`src/rtl/pmt_gate_scheduler_if.sv`:
```
// Readout side of the PMT gate scheduler: two hold banks (A/B), each with its
// own valid/ack handshake. The scheduler drives the master modport.
interface pmt_gate_scheduler_if #(
    parameter int CNT_W = 16
) ();
    logic [CNT_W-1:0] count_a;
    logic [CNT_W-1:0] count_b;
    logic             valid_a;
    logic             valid_b;
    logic             ack_a;
    logic             ack_b;

    modport master (
        output count_a,
        output count_b,
        output valid_a,
        output valid_b,
        input  ack_a,
        input  ack_b
    );

    modport slave (
        input  count_a,
        input  count_b,
        input  valid_a,
        input  valid_b,
        output ack_a,
        output ack_b
    );
endinterface

```
`src/rtl/pmt_gate_scheduler.sv`:
```
// Timed PMT counting gate: runs programmed windows and ping-pongs counts into banks A/B.
// Define PMT_SYNC_EN to synchronise pmt_in (2 flops + rising-edge detect, 3-cycle latency).
module pmt_gate_scheduler #(
    parameter int CNT_W = 16,
    parameter int LEN_W = 16
) (
    input  logic             clock,
    input  logic             reset_n,
    input  logic             start,
    input  logic             abort,
    input  logic [LEN_W-1:0] gate_len,
    input  logic [LEN_W-1:0] dead_len,
    input  logic [7:0]       n_windows,
    input  logic             pmt_in,
    pmt_gate_scheduler_if.master rd,
    output logic             gate,
    output logic             bank_sel,
    output logic             overrun,
    output logic             sat,
    output logic             busy,
    output logic [7:0]       win_idx
);

    typedef enum logic [1:0] {
        IDLE  = 2'd0,
        GATE  = 2'd1,
        LATCH = 2'd2,
        DEAD  = 2'd3
    } state_t;

    localparam logic [CNT_W-1:0] CNT_MAX = '1;

    state_t           state;
    logic [LEN_W-1:0] gate_len_sh;
    logic [LEN_W-1:0] dead_len_sh;
    logic [7:0]       n_win_sh;
    logic [LEN_W-1:0] len_cnt;
    logic [CNT_W-1:0] evt_cnt;
    logic [CNT_W-1:0] count_a_q;
    logic [CNT_W-1:0] count_b_q;
    logic             valid_a_q;
    logic             valid_b_q;
    logic             evt;
    logic             last_win;

    function automatic logic [CNT_W-1:0] sat_inc(input logic [CNT_W-1:0] v);
        return (v == CNT_MAX) ? v : v + 1'b1;
    endfunction

    // True when this increment pins the counter at full scale.
    function automatic logic sat_hit(input logic [CNT_W-1:0] v);
        return (v >= CNT_MAX - 1'b1);
    endfunction

`ifdef PMT_SYNC_EN
    logic sync_p0;
    logic sync_p1;
    logic hist_p2;
    logic evt_p2;

    // Stage p0/p1: metastability flops; stage p2: edge history and registered pulse
    always_ff @(posedge clock or negedge reset_n) begin
        if (!reset_n) begin
            sync_p0 <= 1'b0;
            sync_p1 <= 1'b0;
            hist_p2 <= 1'b0;
            evt_p2  <= 1'b0;
        end else begin
            sync_p0 <= pmt_in;
            sync_p1 <= sync_p0;
            hist_p2 <= sync_p1;
            evt_p2  <= sync_p1 & ~hist_p2;
        end
    end

    assign evt = evt_p2;
`else
    assign evt = pmt_in;
`endif

    assign last_win = (n_win_sh != 8'd0) && ((win_idx + 8'd1) == n_win_sh);

    always_ff @(posedge clock or negedge reset_n) begin
        if (!reset_n) begin
            state       <= IDLE;
            gate        <= 1'b0;
            busy        <= 1'b0;
            bank_sel    <= 1'b0;
            overrun     <= 1'b0;
            sat         <= 1'b0;
            win_idx     <= '0;
            len_cnt     <= '0;
            evt_cnt     <= '0;
            gate_len_sh <= LEN_W'(1);
            dead_len_sh <= '0;
            n_win_sh    <= '0;
            count_a_q   <= '0;
            count_b_q   <= '0;
            valid_a_q   <= 1'b0;
            valid_b_q   <= 1'b0;
        end else begin
            // Acks clear valids; a latch below to the same bank overrides the clear.
            if (rd.ack_a) valid_a_q <= 1'b0;
            if (rd.ack_b) valid_b_q <= 1'b0;

            if (abort && (state != IDLE)) begin
                state   <= IDLE;
                gate    <= 1'b0;
                busy    <= 1'b0;
                evt_cnt <= '0;
                len_cnt <= '0;
            end else begin
                case (state)
                    IDLE: begin
                        if (start) begin
                            gate_len_sh <= (gate_len == '0) ? LEN_W'(1) : gate_len;
                            dead_len_sh <= dead_len;
                            n_win_sh    <= n_windows;
                            win_idx     <= '0;
                            evt_cnt     <= '0;
                            len_cnt     <= '0;
                            overrun     <= 1'b0;
                            sat         <= 1'b0;
                            state       <= GATE;
                            gate        <= 1'b1;
                            busy        <= 1'b1;
                        end
                    end

                    GATE: begin
                        if (evt) begin
                            evt_cnt <= sat_inc(evt_cnt);
                            if (sat_hit(evt_cnt)) sat <= 1'b1;
                        end
                        if (len_cnt == gate_len_sh - 1'b1) begin
                            len_cnt <= '0;
                            state   <= LATCH;
                            gate    <= 1'b0;
                        end else begin
                            len_cnt <= len_cnt + 1'b1;
                        end
                    end

                    LATCH: begin
                        if (!bank_sel) begin
                            count_a_q <= evt_cnt;
                            valid_a_q <= 1'b1;
                            if (valid_a_q && !rd.ack_a) overrun <= 1'b1;
                        end else begin
                            count_b_q <= evt_cnt;
                            valid_b_q <= 1'b1;
                            if (valid_b_q && !rd.ack_b) overrun <= 1'b1;
                        end
                        bank_sel <= ~bank_sel;
                        evt_cnt  <= '0;
                        win_idx  <= win_idx + 8'd1;
                        if (last_win) begin
                            state <= IDLE;
                            busy  <= 1'b0;
                        end else if (dead_len_sh != '0) begin
                            state <= DEAD;
                        end else begin
                            state <= GATE;
                            gate  <= 1'b1;
                        end
                    end

                    DEAD: begin
                        if (len_cnt == dead_len_sh - 1'b1) begin
                            len_cnt <= '0;
                            state   <= GATE;
                            gate    <= 1'b1;
                        end else begin
                            len_cnt <= len_cnt + 1'b1;
                        end
                    end

                    default: begin
                        state <= IDLE;
                        gate  <= 1'b0;
                        busy  <= 1'b0;
                    end
                endcase
            end
        end
    end

    assign rd.count_a = count_a_q;
    assign rd.count_b = count_b_q;
    assign rd.valid_a = valid_a_q;
    assign rd.valid_b = valid_b_q;

endmodule

```
`src/flat_wrapper.sv`:
```
// flat-port wrapper written by rule: the top's interface ports become plain ports
module pmt_gate_scheduler_flat 
#(
    parameter int CNT_W = 16,
    parameter int LEN_W = 16
)
  (clock, reset_n, start, abort, gate_len, dead_len, n_windows, pmt_in, gate, bank_sel, overrun, sat, busy, win_idx, rd_count_a, rd_count_b, rd_valid_a, rd_valid_b, rd_ack_a, rd_ack_b);
  pmt_gate_scheduler_if #(.CNT_W(CNT_W)) rd_i ();
  input  logic clock;
  input  logic reset_n;
  input  logic start;
  input  logic abort;
  input  logic [LEN_W-1:0] gate_len;
  input  logic [LEN_W-1:0] dead_len;
  input  logic [7:0] n_windows;
  input  logic pmt_in;
  output logic gate;
  output logic bank_sel;
  output logic overrun;
  output logic sat;
  output logic busy;
  output logic [7:0] win_idx;
  output wire logic [$bits(rd_i.count_a)-1:0] rd_count_a;
  output wire logic [$bits(rd_i.count_b)-1:0] rd_count_b;
  output wire logic [$bits(rd_i.valid_a)-1:0] rd_valid_a;
  output wire logic [$bits(rd_i.valid_b)-1:0] rd_valid_b;
  input wire logic [$bits(rd_i.ack_a)-1:0] rd_ack_a;
  input wire logic [$bits(rd_i.ack_b)-1:0] rd_ack_b;
  assign rd_count_a = rd_i.count_a;
  assign rd_count_b = rd_i.count_b;
  assign rd_valid_a = rd_i.valid_a;
  assign rd_valid_b = rd_i.valid_b;
  assign rd_i.ack_a = rd_ack_a;
  assign rd_i.ack_b = rd_ack_b;
  pmt_gate_scheduler #(.CNT_W(CNT_W), .LEN_W(LEN_W)) u_core (.clock(clock), .reset_n(reset_n), .start(start), .abort(abort), .gate_len(gate_len), .dead_len(dead_len), .n_windows(n_windows), .pmt_in(pmt_in), .rd(rd_i), .gate(gate), .bank_sel(bank_sel), .overrun(overrun), .sat(sat), .busy(busy), .win_idx(win_idx));
endmodule
```
`config.mk`:
```
export PLATFORM = ihp-sg13g2
export DESIGN_NAME = pmt_gate_scheduler_flat
export DESIGN_NICKNAME = d
export VERILOG_FILES = /design/src/rtl/pmt_gate_scheduler_if.sv /design/src/rtl/pmt_gate_scheduler.sv /design/src/flat_wrapper.sv
export SDC_FILE = /design/constraint.sdc
export NUM_CORES = 1
export LEC_CHECK = 0
export BUFFER_PORTS_ARGS = -buffer_cell sg13g2_buf_2
export CORE_UTILIZATION = 58
export DETAILED_ROUTE_END_ITERATION = 8
export GPL_ROUTABILITY_DRIVEN = 0
export HOLD_SLACK_MARGIN = 0.15
export PLACE_DENSITY_LB_ADDON = 0.1
export SETUP_SLACK_MARGIN = 0.3
export SLEW_MARGIN = 0
export SYNTH_ARGS = -nofsm -noshare
export SYNTH_HDL_FRONTEND = slang
export SYNTH_SLANG_ARGS = --single-unit
```
`constraint.sdc`:
```
create_clock -name clock -period 3.8 [get_ports clock]
set_input_delay 0.19 -clock clock [delete_from_list [all_inputs] [get_ports clock]]
set_output_delay 0.19 -clock clock [all_outputs]
set_load 0.005 [all_outputs]
```
==> key figures <==
Outcome
  – Status: complete, but fails checks
  – Failing checks: max-fanout violations

Worst setup path
  – Crit. End Element: flop
  – Worst EP required: 4.03 ns
  – Worst Path Max Fanout: 8
  – Setup crit start kind: flop
  – Critical Path AT: between 2 and 3 ns
  – Setup CP Type: reg2reg

Drt
  – DR WL/cell: 27.00 µm
  – DRT iter0 DRCs: between 300 and 400
  – Routed via count: 5,372
  – Total wire length: around 23,000 µm
  – TritonRoute pass-1 iters: 7
  – DRC: 0
  – DR vias/cell: 6.380
  – Post-route ant nets: 0

Power
  – Final Power: 4.107 mW
  – Leakage: 453.1 nW
  – Cell Pwr Density: ~280 nW/µm²
  – Maximum vdd drop: 4.440 mV

Global routing
  – Pin count of the biggest net entering global routing: 17
  – First-pass GRT wire length: 36,550 µm
  – Vias in the first global route: around 5.6k
  – Total track usage: 0.09846
  – Overflow after GRT: 0
  – Initial antenna violation count: 0

Timing
  – RSZ-0062 raised after global routing: no
  – Final hold violation count: 0
  – Minimum clock period: 2.505 ns
  – Highest clock rate: 0.3992 GHz
  – Period utilization: 0.6592
  – Final setup fails: 0
  – Worst clock skew: around 0.0043 ns
  – Worst-margin pin slew: 0.6519 ns
  – Slew margin rel.: 0.7400
  – Max-fanout violation count: 1
  – Max-slew violations: 0
  – Setup TNS Final: 0 ns

Logic synthesis
  – Synthesized Nets: a little over 700
  – Synthesized flop and latch total: 121
  – Yosys cell types: 33
  – Cell area after synthesis: about 12,000 µm²
  – Cells after synthesis: 662
  – YS warnings: 1
  – Seq/Total Area, Yosys: 0.4973
  – Mean Syn Cell Area: 18.01 µm²

Final layout
  – Layout overhead on the synthesized area: 24.03%
  – Net count, final: 884
  – Fillers: 824
  – Storage cell area: 5928 µm²
  – Final std cells w/o fill: 842
  – Diode count: 0
  – Most frequent cells in the layout: dfrbpq_1, buf_2, mux2_1
  – Multi-input logic area: 5296 µm²
  – Finished layout cell area: approximately 15,000 µm²
  – Most common cell after layout, fill and taps aside: dfrbpq_1
  – Ratio of cells with drive above 1 in the final layout: 0.1876
  – Final Util: 0.7391

Clock tree
  – Worst-path clk slew: 0.02 ns
  – Sink Count: 121
  – CTS tree: built
  – CTS root buf: buf_8
  – Worst-Skew Late Latency: 0.36 ns
  – TritonCTS Buffers: 49
  – H-tree levels: 5
  – Longest Clk Path Bufs: 3

Flow run
  – Max_cap viols: 0

Floorplan
  – N_taps: 0
  – Initial core utilization: 0.5959
  – Site row count: 37
  – IO Pins: 94
  – DIE WIDTH: roughly 180 µm
  – CORE AREA: 20,010 µm²
  – Die Height: 178.4 µm
  – DIE AREA: between 30,000 and 40,000 µm²

Worst hold path
  – Worst min path class: in2reg

Placed design
  – Placed insts: between 700 and 800
  – IO Port Bufs: 93
  – Placed Area: 12,510 µm²
  – Dpl hpwl: 16,500 µm
[worst max-delay path, cell delays in order (launching register included)]
cell and delay [ns]:
dfrbpq_1 0.24, nor4_2 0.30, nand3_1 0.31, xor2_1 0.14, a221oi_1 0.12, o21ai_1 0.19
nand3_1 0.14, a221oi_1 0.55, buf_1 0.32, nor2_1 0.08
[report_power, final]
| group | total, mW | internal [mW] | switching, mW |
|---|---|---|---|
| clock network | 1.74 | 1.25 | 0.493 |
| registers | 1.97 | 1.87 | 0.0977 |
| logic | 0.393 | 0.217 | 0.176 |
| total | 4.11 | 3.34 | 0.767 |
[routing by layer]
layer / part of all wire / GRT usage / wire length [µm] / vias to the layer above
Metal1: - / - / - / 2768
Metal2: 0.53 / 0.2505 / 12140 / 2442
Metal3: 0.43 / 0.1523 / 9859 / 158
Metal4: 0.032 / 0.001277 / 721 / 4
Metal5: 0.00053 / 0 / 12 / -
[Yosys cell counts]
| cell | instances | area (µm²) |
|---|---|---|
| dfrbpq_1 | 121 | 5928 |
| mux2_1 | 78 | 1415 |
| o21ai_1 | 59 | 535.2 |
| nor2_1 | 39 | 283.0 |
| buf_1 | 37 | 268.5 |
| nand2_1 | 37 | 268.5 |
| inv_1 | 26 | 141.5 |
| a21oi_1 | 25 | 226.8 |
| nand3_1 | 25 | 226.8 |
| xnor2_1 | 24 | 348.4 |
| nor3_1 | 21 | 190.5 |
| xor2_1 | 21 | 304.8 |
| nand4_1 | 18 | 196.0 |
| nor4_1 | 18 | 196.0 |
| nor2b_1 | 15 | 136.1 |
| nand2b_1 | 12 | 108.9 |
| and2_1 | 10 | 90.72 |
| buf_2 | 10 | 90.72 |
| nor2_2 | 10 | 108.9 |
| and4_1 | 7 | 101.6 |
| nand3b_1 | 7 | 88.91 |
| a21o_1 | 5 | 63.50 |
| a221oi_1 | 5 | 72.58 |
| or4_1 | 5 | 72.58 |
| a22oi_1 | 4 | 43.39 |
| and3_1 | 4 | 50.80 |
| buf_4 | 4 | 58.06 |
| nor4_2 | 4 | 87.09 |
| or2_1 | 3 | 27.22 |
| or3_1 | 3 | 38.10 |
| buf_16 | 2 | 90.72 |
| buf_8 | 2 | 47.17 |
| a21oi_2 | 1 | 14.52 |
[worst paths after layout]
| check | slack [ns] | depth (start not counted) | startpoint | to |
|---|---|---|---|---|
| min in group asynchronous | 0.44 | 2 | reset_n | u_core.win_idx[3]$_DFFE_PN0P_ |
| min | 0.17 | 4 | start | u_core.len_cnt[0]$_DFFE_PN0P_ |
| max reg2reg | 1.29 | 9 | u_core.dead_len_sh[1]$_DFFE_PN0P_ | u_core.len_cnt[15]$_DFFE_PN0P_ |
| max in group asynchronous | 2.37 | 6 | reset_n | u_core.rd.count_a[5]$_DFFE_PN0P_ |
| min reg2reg | 0.29 | 2 | u_core.rd.count_b[7]$_DFFE_PN0P_ | u_core.rd.count_b[7]$_DFFE_PN0P_ |
| max | 1.29 | 9 | u_core.dead_len_sh[1]$_DFFE_PN0P_ | u_core.len_cnt[15]$_DFFE_PN0P_ |
[what timing repair did]
item | 4_1_cts | 5_1_grt
gates resized for setup | 0 | 0
setup buffers | 0 | 0
hold buffers | 45 | 0
hold endpoints to repair | 50 | 0
[per-stage QoR]
stage | worst slack, ns | hold slack (ns)
5_1_grt | 1.106 | 0.1712
2_1_floorplan | 2.083 | 0.2702
4_1_cts | 1.354 | 0.1538
3_5_place_dp | 1.389 | 0.2810
3_3_place_gp | 1.459 | 0.2776
6_report | 1.295 | 0.1739
[state kept, by name, summed over array words and instances (netlist names)]
register,count
u_core.dead_len_sh,16
u_core.evt_cnt,16
u_core.gate_len_sh,16
u_core.len_cnt,16
u_core.rd.count_a,16
u_core.rd.count_b,16
u_core.n_win_sh,8
u_core.win_idx,8
u_core.state,2
u_core.bank_sel,1
u_core.busy,1
u_core.gate,1
u_core.overrun,1
u_core.rd.valid_a,1
u_core.rd.valid_b,1
u_core.sat,1
[cell families after synthesis]
logic type / Yosys count / synth area share
xor+xnor: 45 / 0.05480
buf+inv: 81 / 0.05845
simple gates: 238 / 0.1906
compound gates: 99 / 0.08020
mux: 78 / 0.1187
flops: 121 / 0.4973
[cell type report]
class | count | area share
Clock buffer | 49 | 0.1017
Clock inverter | 7 | 0.002577
Inverter | 26 | 0.009572
Multi-Input combinational cell | 460 | 0.3582
Sequential cell | 121 | 0.4009
Timing Repair Buffer | 179 | 0.1270
No activity file was read; power rests on OpenSTA's default activity.
